===== src/rtl/bcd_conv_arbiter.sv =====
// Round-robin arbiter that time-shares one iterative binary-to-BCD converter
// between NUM_REQ requesters and returns each result tagged with its requester.
module bcd_conv_arbiter #(
  parameter int NUM_REQ    = 4,
  parameter int BIN_WIDTH  = 32,
  parameter int NUM_DIGITS = 10,
  parameter int TIMEOUT    = 1024
) (
  input  logic                          clk,
  input  logic                          rst,
  input  logic [NUM_REQ-1:0]            req_valid,
  output logic [NUM_REQ-1:0]            req_ready,
  input  logic [NUM_REQ*BIN_WIDTH-1:0]  req_bin,
  output logic                          res_valid,
  input  logic                          res_ready,
  output logic [$clog2(NUM_REQ)-1:0]    res_id,
  output logic [NUM_DIGITS*4-1:0]       res_bcd,
  output logic                          res_err,
  output logic                          conv_load,
  output logic [BIN_WIDTH-1:0]          conv_bin,
  input  logic                          conv_done,
  input  logic [NUM_DIGITS*4-1:0]       conv_bcd
);

  localparam int ID_W  = $clog2(NUM_REQ);
  localparam int CNT_W = $clog2(TIMEOUT);
  localparam logic [CNT_W-1:0] LAST_CNT = CNT_W'(TIMEOUT - 1);
  localparam logic [ID_W-1:0]  LAST_ID  = ID_W'(NUM_REQ - 1);

  typedef enum logic [1:0] {IDLE, LOAD, WAIT, RESP} stateT;

  stateT                state;
  logic [ID_W-1:0]      rrPtr;
  logic [CNT_W-1:0]     waitCnt;
  logic                 grantFound;
  logic [ID_W-1:0]      grantIdx;
  logic [BIN_WIDTH-1:0] grantBin;

  function automatic int wrapIdx(input logic [ID_W-1:0] base, input int off);
    return (int'(base) + off) % NUM_REQ;
  endfunction

  // NOTE: scanning from the farthest offset down lets the last hit, i.e. the
  // one closest to rrPtr, win; every variable gets a default so no latch forms.
  always_comb begin
    grantFound = 1'b0;
    grantIdx   = '0;
    grantBin   = '0;
    for (int k = NUM_REQ - 1; k >= 0; k--) begin
      if (req_valid[wrapIdx(rrPtr, k)]) begin
        grantFound = 1'b1;
        grantIdx   = ID_W'(wrapIdx(rrPtr, k));
        grantBin   = req_bin[wrapIdx(rrPtr, k)*BIN_WIDTH +: BIN_WIDTH];
      end
    end
  end

  // Accept is combinational so the requester sees it in its request cycle.
  always_comb begin
    req_ready = '0;
    if (state == IDLE && grantFound && !rst)
      req_ready[grantIdx] = 1'b1;
  end

  // NOTE: state uses non-blocking assignments only; the async reset clears every
  // register so an aborted conversion leaves nothing behind.
  always_ff @(posedge clk or posedge rst) begin
    if (rst) begin
      state     <= IDLE;
      rrPtr     <= '0;
      waitCnt   <= '0;
      res_id    <= '0;
      res_bcd   <= '0;
      res_err   <= 1'b0;
      res_valid <= 1'b0;
      conv_load <= 1'b0;
      conv_bin  <= '0;
    end else begin
      conv_load <= 1'b0;
      case (state)
        IDLE: begin
          if (grantFound) begin
            res_id    <= grantIdx;
            conv_bin  <= grantBin;
            conv_load <= 1'b1;
            state     <= LOAD;
          end
        end
        LOAD: begin
          waitCnt <= '0;
          state   <= WAIT;
        end
        WAIT: begin
          waitCnt <= waitCnt + 1'b1;
          // A completion on the final cycle still counts as success.
          if (conv_done) begin
            res_bcd   <= conv_bcd;
            res_err   <= 1'b0;
            res_valid <= 1'b1;
            state     <= RESP;
          end else if (waitCnt == LAST_CNT) begin
            res_bcd   <= '0;
            res_err   <= 1'b1;
            res_valid <= 1'b1;
            state     <= RESP;
          end
        end
        RESP: begin
          if (res_ready) begin
            res_valid <= 1'b0;
            rrPtr     <= (res_id == LAST_ID) ? '0 : res_id + 1'b1;
            state     <= IDLE;
          end
        end
        default: state <= IDLE;
      endcase
    end
  end

endmodule


===== config.mk =====
export PLATFORM = ihp-sg13g2
export DESIGN_NAME = bcd_conv_arbiter
export DESIGN_NICKNAME = d
export VERILOG_FILES = /design/src/rtl/bcd_conv_arbiter.sv
export SDC_FILE = /design/constraint.sdc
export NUM_CORES = 1
export LEC_CHECK = 0
export ABC_AREA = 0
export BUFFER_PORTS_ARGS = -buffer_cell sg13g2_buf_2
export CORE_UTILIZATION = 38
export CTS_CLUSTER_SIZE = 6
export DETAILED_ROUTE_END_ITERATION = 8
export PLACE_DENSITY = 0.65
export SYNTH_ARGS = -nofsm -noshare
export SYNTH_HDL_FRONTEND = slang
export SYNTH_SLANG_ARGS = --single-unit

===== constraint.sdc =====
create_clock -name clk -period 4.8 [get_ports clk]
set_input_delay 0.72 -clock clk [delete_from_list [all_inputs] [get_ports clk]]
set_output_delay 0.72 -clock clk [all_outputs]
set_load 0.02 [all_outputs]

==> flow_metrics.py, run 1 <==
metrics = {
    "outcome": {
        "status": "finished with violations",
        "violations": "fanout limit",
    },
    "logic_synthesis": {
        "synth_top_area_share": 0.315,
        "synth_nets": 1017,
        "syn_inst": 841,
        "synth_ff_type": "dfrbpq_1",
        "synth_area_um2": 14100,
        "synth.area.top_cells": "dfrbpq_1, mux4_1, mux2_1",
        "yosysWarnings": 1,
        "yosysSeqAreaShare": 0.315,
        "synth.avg_cell_area_um2": 16.8,
        "yosysTopAreaCell": "dfrbpq_1",
        "synthDistinctLibCells": 33,
        "synth.most_common_cell": "dfrbpq_1",
        "synth_common_cells": "dfrbpq_1, o21ai_1, a22oi_1",
        "synth_seq_cells": 91,
    },
    "timing": {
        "final_max_slew_viol_count": 0,
        "skew_ns": 0.0111,
        "worstMarginPinSlew_ns": 0.521,
        "post-route-min-period_ns": 2.48,
        "max_slew_margin": 0.792,
        "setup_tns_ns": 0,
        "grt_setup_unrepaired": "no",
        "min_period_over_period": 0.516,
        "drv_fanout": 1,
        "fmax_mhz": 404,
        "setup_violations": 0,
        "hold_violations": 0,
    },
    "final_layout": {
        "diodes": 0,
        "layout-drive-gt1-share": 0.248,
        "final_nets": 1325,
        "fill_cells": 2143,
        "syn2layout_area_growth_pct": 20.1,
    },
    "die": {
        "ios": 257,
        "fp.dieH_um": 228,
        "start_util": 0.389,
        "tapCellCount": 0,
        "coreArea_um2": 36400,
        "rows": 50,
        "dieArea_um2": 52000,
        "die_w_um": 228,
    },
    "worst_hold_path": {
        "whs_endpoint": "res_bcd[14]",
        "whs_path_depth": 2,
        "hp-class": "reg -> reg",
        "hold_start": "res_bcd[14]",
    },
    "power_and_ir_drop": {
        "power_per_cell_area_nw_per_um2": 291,
        "vdd_ir_drop_max_uv": 5280,
        "p_total_mw": 4.95,
        "p_leak_nw": 1320,
    },
    "job": {
        "cap_violations": 0,
    },
    "global_routing": {
        "overflow": 0,
        "grt_pass1_wl_um": 56700,
        "first_global_vias": 8253,
        "grt_max_degree": 17,
        "grt_util_all_layers": 0.0941,
        "antenna_found_initial": 0,
    },
    "clock_tree": {
        "cts-root-buf": "buf_8",
        "cts_tree": "built",
        "cts_inserted_buffers": 17,
        "cts_resized": 0,
        "cts.hold.buffers_added": 0,
        "post-cts-setup-buffers": 0,
        "cts_buffer_depth": 2,
        "h-tree-depth": 4,
        "cts_sinks": 91,
        "path_clk_slew_ns": 0.03,
        "worstSkewPairLatency_ns": 0.30,
    },
    "routing": {
        "vias": 7624,
        "post-route-drc-count": 0,
        "drt-vias-per-instance": 6.62,
        "wl_per_cell_um": 32.7,
        "drt-total-wl_um": 37700,
        "dr.pass1.iters": 5,
        "drt-initial-drc-count": 395,
        "antenna_left": 0,
    },
    "setup_path": {
        "r2r-end": "conv_bin[26]",
        "crit_required_ns": 4.08,
        "rr_worst_depth": 11,
        "worstSetupEndpointType": "primary output",
        "start_kind": "primary input",
        "arrival_ns": 1.76,
        "r2r-start": "rrPtr[0]",
        "path_max_fanout": 8,
        "criticalPathCategory": "in -> out",
        "reg2reg_slack_ns": 2.43,
    },
    "place": {
        "gp_congestion": 0.601,
        "port-buffer-count": 256,
        "hpwl_um": 31300,
    },
}
[per-stage QoR]
step                      cells   util  worst slack [ns]  cell area (um^2)  hold slack [ns]
after floorplan             841      -              2.30             14100            0.270
after global placement     1130  0.446              2.27             16200            0.279
after detailed placement   1130  0.446              2.22             16200            0.287
after CTS                  1152  0.467              2.33             17000            0.296
after global routing       1152  0.467              2.21             17000            0.313
final                      1152  0.467              2.32             17000            0.298
[power breakdown]
part           total, mW  internal (mW)  switching, mW
Sequential          1.64           1.50          0.143
Combinational       2.57           1.20           1.37
Clock              0.739          0.501          0.236
Total               4.95           3.20           1.75
[registers in the layout, indices dropped and copies added, names as in the netlist]
signal	count
res_bcd	40
conv_bin	32
waitCnt	10
res_id	2
rrPtr	2
state	2
conv_load	1
res_err	1
res_valid	1
[worst max path at each step]
stage                            start      endpoint  slack, ns  cells past startpoint
after CTS                 req_valid[3]  req_ready[1]       2.33                      7
final                     req_valid[3]  req_ready[1]       2.32                      7
after global placement    req_valid[2]  conv_bin[29]       2.27                     10
after detailed placement  req_valid[2]   conv_bin[8]       2.22                     10
after global routing          rrPtr[0]  conv_bin[26]       2.21                     13
after floorplan                    rst   conv_bin[0]       2.30                      1
[cell families (layout without fill, tap and decap cells)]
kind of cell    after synthesis  in the layout  synth area share
buf+inv                     137            448            0.0983
compound gates              261            261             0.196
mux                         122            122             0.247
xor+xnor                      1              1           0.00103
flops                        91             91             0.315
simple gates                229            229             0.143
[cell type report]
cell class,instances,area [um^2],area share
multi-input combinational,613,8300,0.488
sequential,91,4460,0.262
timing repair buffer,374,3180,0.187
clock buffer,17,749,0.0441
inverter,52,283,0.0167
clock inverter,5,27.2,0.00160
[layout by cell type, fill, tap and decap left out, types with 48 or more instances in the layout]
| cell | count |
|---|---|
| dfrbpq_1 | 91 |
| mux2_1 | 56 |
| nor2b_1 | 49 |
| a22oi_1 | 77 |
| nand2_1 | 48 |
| o21ai_1 | 78 |
| inv_1 | 57 |
| buf_2 | 256 |
| mux4_1 | 64 |
| a21oi_1 | 55 |
| buf_1 | 118 |
[layer usage]
layer	routed length [um]	global-route usage	vias up	share of wire
Metal1	-	-	3910	-
Metal2	18000	0.210	3605	0.48
Metal3	19100	0.169	109	0.51
Metal4	590	0	0	0.016
Metal5	0	0	-	0
[critical path, cell delays in order]
cell and delay (ns):
buf_2 0.06, buf_1 0.18, nor4_1 0.09, or3_1 0.20
buf_1 0.17, nor4_1 0.19, buf_2 0.14
(Power assumes the default switching activity.)
==> run 2, diff against run 1 <==
clock period = 2.54 ns   (was 4.8 ns; I/O delays follow)
==> run 2 against run 1 <==
  * The flow still finishes with violations (fanout limit)
  * Worst setup slack got worse by 2.0 ns
  * Global-route usage is essentially flat
  * Clock-buffer cell count is the same
  * Critical endpoint unchanged
  * Largest cell class unchanged
  * Highest routed layer is now Metal5
==> flow_metrics.py, run 2 (synthesis gave the netlist of run 1 again) <==
metrics = {
    "final_layout": {
        "layout_commonest_cell": "buf_2",
        "layout-drive-gt1-share": 0.248,
        "top_regs": "res_bcd x40, conv_bin x32, waitCnt x10",
        "largest_reg_flops": 40,
        "syn2layout_area_growth_pct": 20.2,
        "fin_cells": 1154,
        "final_nets": 1327,
        "most-common-layout-cells": "buf_2, buf_1, dfrbpq_1",
        "diodes": 0,
        "regMostFlops": "res_bcd",
    },
    "power_and_ir_drop": {
        "vdd_ir_drop_max_uv": 11200,
        "p_leak_nw": 1310,
        "power_per_cell_area_nw_per_um2": 549,
    },
    "clock_tree": {
        "cts-root-buf": "buf_8",
        "post-cts-setup-buffers": 0,
        "path_clk_slew_ns": 0.03,
        "cts_sinks": 91,
        "worstSkewPairLatency_ns": 0.30,
        "h-tree-depth": 4,
        "cts_buffer_depth": 2,
        "cts_resized": 0,
        "cts_tree": "built",
        "cts_inserted_buffers": 17,
        "cts.hold.buffers_added": 0,
    },
    "timing": {
        "setup_tns_ns": 0,
        "worstMarginPinSlew_ns": 0.446,
        "hold_violations": 0,
        "drv_fanout": 1,
        "grt_setup_unrepaired": "no",
        "max_slew_margin": 0.822,
        "post-route-min-period_ns": 2.21,
        "final_max_slew_viol_count": 0,
        "setup_violations": 0,
        "min_period_over_period": 0.869,
        "fmax_mhz": 453,
        "skew_ns": 0.0110,
    },
    "setup_path": {
        "crit_slowest_cell": "dfrbpq_1",
        "start_kind": "register",
        "r2r-end": "conv_bin[29]",
        "worstPathCellList": "buf_1 -> buf_1 -> nor2b_1 -> o21ai_1 -> nand2_1 -> or2_1 -> nor4_1 -> buf_2",
        "crit_top_cell": "buf_1",
        "r2r-start": "rrPtr[0]",
        "criticalPathCategory": "reg -> out",
        "endpoint": "req_ready[1]",
        "worstSetupEndpointType": "primary output",
        "reg2reg_slack_ns": 0.67,
        "arrival_ns": 1.83,
        "slowest_delay_ns": 0.24,
        "rr_worst_depth": 8,
        "startpoint": "rrPtr[0]",
        "crit_required_ns": 2.16,
        "path_max_fanout": 8,
    },
    "routing": {
        "drt-vias-per-instance": 6.71,
        "vias": 7747,
        "drt-total-wl_um": 37700,
        "post-route-drc-count": 0,
        "drt-initial-drc-count": 487,
        "wl_per_cell_um": 32.7,
        "dr.pass1.iters": 5,
        "antenna_left": 0,
    },
    "place": {
        "dp_cells": 1132,
        "port-buffer-count": 256,
        "hpwl_um": 31300,
        "gp_congestion": 0.614,
    },
    "global_routing": {
        "antenna_found_initial": 0,
        "first_global_vias": 8178,
        "grt_util_metal4": 0,
        "grt_pass1_wl_um": 56700,
        "overflow": 0,
        "metal3_usage": 0.165,
        "grt_use_metal2": 0.217,
        "grt_max_degree": 17,
        "busiest_layer": "Metal2",
        "grt_util_all_layers": 0.0944,
    },
    "die": {
        "start_util": 0.389,
        "coreArea_um2": 36400,
        "ios": 257,
        "dieArea_um2": 52000,
        "tapCellCount": 0,
        "die_w_um": 228,
        "fp.dieH_um": 228,
        "rows": 50,
    },
    "job": {
        "cap_violations": 0,
    },
    "outcome": {
        "status": "finished with violations",
        "violations": "fanout limit",
    },
    "worst_hold_path": {
        "hp-class": "in -> reg",
    },
}
## run 2: area by class of cell
type | count | area, um^2
clock inverters | 5 | 27.2
fillers | 2195 | 19400
repair buffers | 376 | 3190
clock buffers | 17 | 749
flip-flops and latches | 91 | 4460
inverters | 52 | 283
multi-input cells | 613 | 8300
## run 2: how the worst min path moves through the flow
stage | end | from | slack, ns | cells past startpoint
final | res_bcd[13] | conv_bcd[13] | 0.27 | 3
after global routing | res_bcd[20] | conv_bcd[20] | 0.24 | 3
after CTS | res_bcd[29] | conv_bcd[29] | 0.23 | 3
after detailed placement | waitCnt[8] | waitCnt[8] | 0.29 | 1
after global placement | res_err | res_err | 0.28 | 2
after floorplan | waitCnt[8] | waitCnt[8] | 0.27 | 1
## run 2: metrics by stage
stage / worst slack, ns / hold WS (ns) / power (mW) / util / area, um^2
detailed placement: 0.619 / 0.290 / 7.93 / 0.446 / 16200
CTS: 0.380 / 0.234 / 9.36 / 0.468 / 17000
finish: 0.334 / 0.275 / 9.35 / 0.468 / 17000
floorplan: 0.380 / 0.270 / 6.81 / - / 14100
global route: 0.239 / 0.239 / 9.89 / 0.468 / 17000
global placement: 0.682 / 0.283 / 7.89 / 0.446 / 16200
## run 2: critical path: cells and delay by family, from the launching register on
family                 cells  cell delay, ns
AO/OA/AOI/OAI              1            0.13
buffers and inverters      3            0.58
flip-flops                 1            0.24
AND/OR/NAND/NOR            4            0.58
## run 2: power by group
group          switching (mW)  total [mW]  internal, mW
logic                    2.58        4.85          2.27
registers               0.267        3.10          2.83
clock network           0.457        1.41         0.948
## run 2: layer usage
metal	part of all wire	wire length, um
Metal3	0.50	18900
Metal5	0.00053	20
Metal2	0.48	17900
Metal4	0.023	879
==> run 3, diff against run 2 <==
GPL_TIMING_DRIVEN = 0   (was default)
==> run 3 against run 2 <==
  * The run still ends with fanout limit unresolved
  * Worst setup slack worse by 0.17 ns
  * Sequential share of layout area decreased by 1.3 points
  * Non-clock buffer count is 56 higher
  * Register-to-register slack worse by 0.44 ns
  * Combinational power grew 19%
  * Clock power hardly changed
  * Total power rose by 10%
  * Sequential power about the same
  * Critical path type unchanged
==> flow_metrics.py, run 3 (synthesis gave the netlist of run 1 again) <==
metrics = {
    "final_layout": {
        "largest_reg_flops": 40,
        "regMostFlops": "res_bcd",
        "fin_cells": 1210,
        "layout_commonest_cell": "buf_2",
        "layout-drive-gt1-share": 0.294,
        "final-seq-area_um2": 4460,
        "finish.instance_area_um2": 17900,
        "syn2layout_area_growth_pct": 26.8,
        "multi_input_area_um2": 8300,
        "fill_cells": 2114,
        "diodes": 0,
        "top_regs": "res_bcd x40, conv_bin x32, waitCnt x10",
        "final_nets": 1383,
        "final_util": 0.493,
        "most-common-layout-cells": "buf_2, buf_1, dfrbpq_1",
    },
    "global_routing": {
        "grt_util_all_layers": 0.119,
        "grt_pass1_wl_um": 68900,
        "first_global_vias": 8767,
        "antenna_found_initial": 0,
        "overflow": 0,
        "grt_max_degree": 17,
    },
    "clock_tree": {
        "cts_inserted_buffers": 17,
        "cts_resized": 7,
        "h-tree-depth": 4,
        "cts_tree": "built",
        "worstSkewPairLatency_ns": 0.30,
        "cts-root-buf": "buf_8",
        "cts.hold.buffers_added": 0,
        "cts_buffer_depth": 2,
        "path_clk_slew_ns": 0.03,
        "post-cts-setup-buffers": 0,
        "cts_sinks": 91,
    },
    "setup_path": {
        "r2r-end": "conv_bin[30]",
        "rr_worst_depth": 14,
        "criticalPathCategory": "reg -> out",
        "startpoint": "rrPtr[0]",
        "path_max_fanout": 8,
        "reg2reg_slack_ns": 0.23,
        "worstSetupEndpointType": "primary output",
        "slowest_delay_ns": 0.22,
        "crit_slowest_cell": "dfrbpq_2",
        "r2r-start": "rrPtr[0]",
        "crit_required_ns": 2.16,
        "arrival_ns": 2.00,
        "start_kind": "register",
        "worstPathCellList": "buf_16 -> buf_2 -> buf_8 -> buf_4 -> buf_8 -> buf_4 -> buf_4 -> buf_8 -> o21ai_1 -> a21o_1 -> and2_1 -> nor4_1 -> buf_2",
    },
    "outcome": {
        "status": "finished with violations",
        "violations": "fanout limit",
    },
    "power_and_ir_drop": {
        "switching_power_mw": 3.84,
        "p_total_mw": 10.3,
        "clkPwrFrac": 0.139,
        "internal-power_mw": 6.46,
        "vdd_ir_drop_max_uv": 7880,
        "p_seq_frac": 0.299,
        "pwr-share-comb": 0.561,
        "swShare": 0.372,
        "p_leak_nw": 1280,
        "power_per_cell_area_nw_per_um2": 574,
    },
    "die": {
        "coreArea_um2": 36400,
        "fp.dieH_um": 228,
        "ios": 257,
        "die_w_um": 228,
        "tapCellCount": 0,
        "start_util": 0.389,
        "dieArea_um2": 52000,
        "rows": 50,
    },
    "place": {
        "dp_cells": 1188,
        "gp_congestion": 0.596,
        "placed_cell_area_um2": 17100,
        "hpwl_um": 38900,
        "port-buffer-count": 254,
        "dpl_worst_slack_ns": -0.222,
    },
    "worst_hold_path": {
        "whs_endpoint": "res_bcd[16]",
        "hold_start": "conv_bcd[16]",
        "whs_path_depth": 3,
        "hp-class": "in -> reg",
    },
    "timing": {
        "setup_violations": 0,
        "fmax_mhz": 420,
        "final_max_slew_viol_count": 0,
        "skew_ns": 0.0105,
        "worstMarginPinSlew_ns": 0.521,
        "max_slew_margin": 0.792,
        "setup_slack_ns": 0.159,
        "grt_setup_unrepaired": "no",
        "hold_violations": 0,
        "setup_tns_ns": 0,
        "post-route-min-period_ns": 2.38,
        "drv_fanout": 1,
        "min_period_over_period": 0.937,
        "whs_ns": 0.274,
    },
    "routing": {
        "vias": 8646,
        "dr.pass1.iters": 5,
        "wl_metal4_um": 3470,
        "wl_metal3_um": 22900,
        "post-route-drc-count": 0,
        "drt-initial-drc-count": 705,
        "metal2_length_um": 21200,
        "top_layer": "Metal5",
        "wl_per_cell_um": 39.6,
        "drt-vias-per-instance": 7.15,
        "antenna_left": 0,
        "drt-total-wl_um": 47900,
    },
    "job": {
        "cap_violations": 0,
    },
}
==> run 3: cell types whose count changed in the layout (fill, tap and decap cells not counted), sizes merged <==
cell  before  now
buf      393  449
==> run 3: routing by layer <==
layer,track usage,vias up
Metal1,-,4038
Metal2,0.268,4143
Metal3,0.203,435
Metal4,0.0114,30
Metal5,0.00148,-
==> run 3: worst max-delay path: cells and delay by family (launching register included) <==
| family | cells | cell delay (ns) |
|---|---|---|
| AOI/OAI and AO/OA | 2 | 0.21 |
| buffers and inverters | 9 | 1.02 |
| DFF | 1 | 0.22 |
| and+or+nand+nor | 2 | 0.25 |
==> run 3: power groups by stage <==
stage	sequential [mW]	clock (mW)	combinational [mW]
5_1_grt	3.13	1.50	6.15
3_3_place_gp	3.10	0	5.31
4_1_cts	3.08	1.45	5.70
2_1_floorplan	3.36	0	3.45
6_report	3.08	1.43	5.78
3_5_place_dp	3.09	0	5.68
==> run 3: worst max-delay path by stage <==
stage                   endpoint  slack [ns]
CTS                 req_ready[2]        0.04
detailed placement  req_ready[0]       -0.22
global placement    conv_bin[14]       -0.54
finish              req_ready[1]        0.16
global route        req_ready[3]        0.01
floorplan            conv_bin[0]        0.38
==> run 3: layout make-up <==
type,instances,share of cell area
multi-input combinational,613,0.463
timing repair buffer,347,0.168
inverter,52,0.0158
clock buffer,17,0.0418
buffer,85,0.0617
sequential,91,0.249
clock inverter,5,0.00152
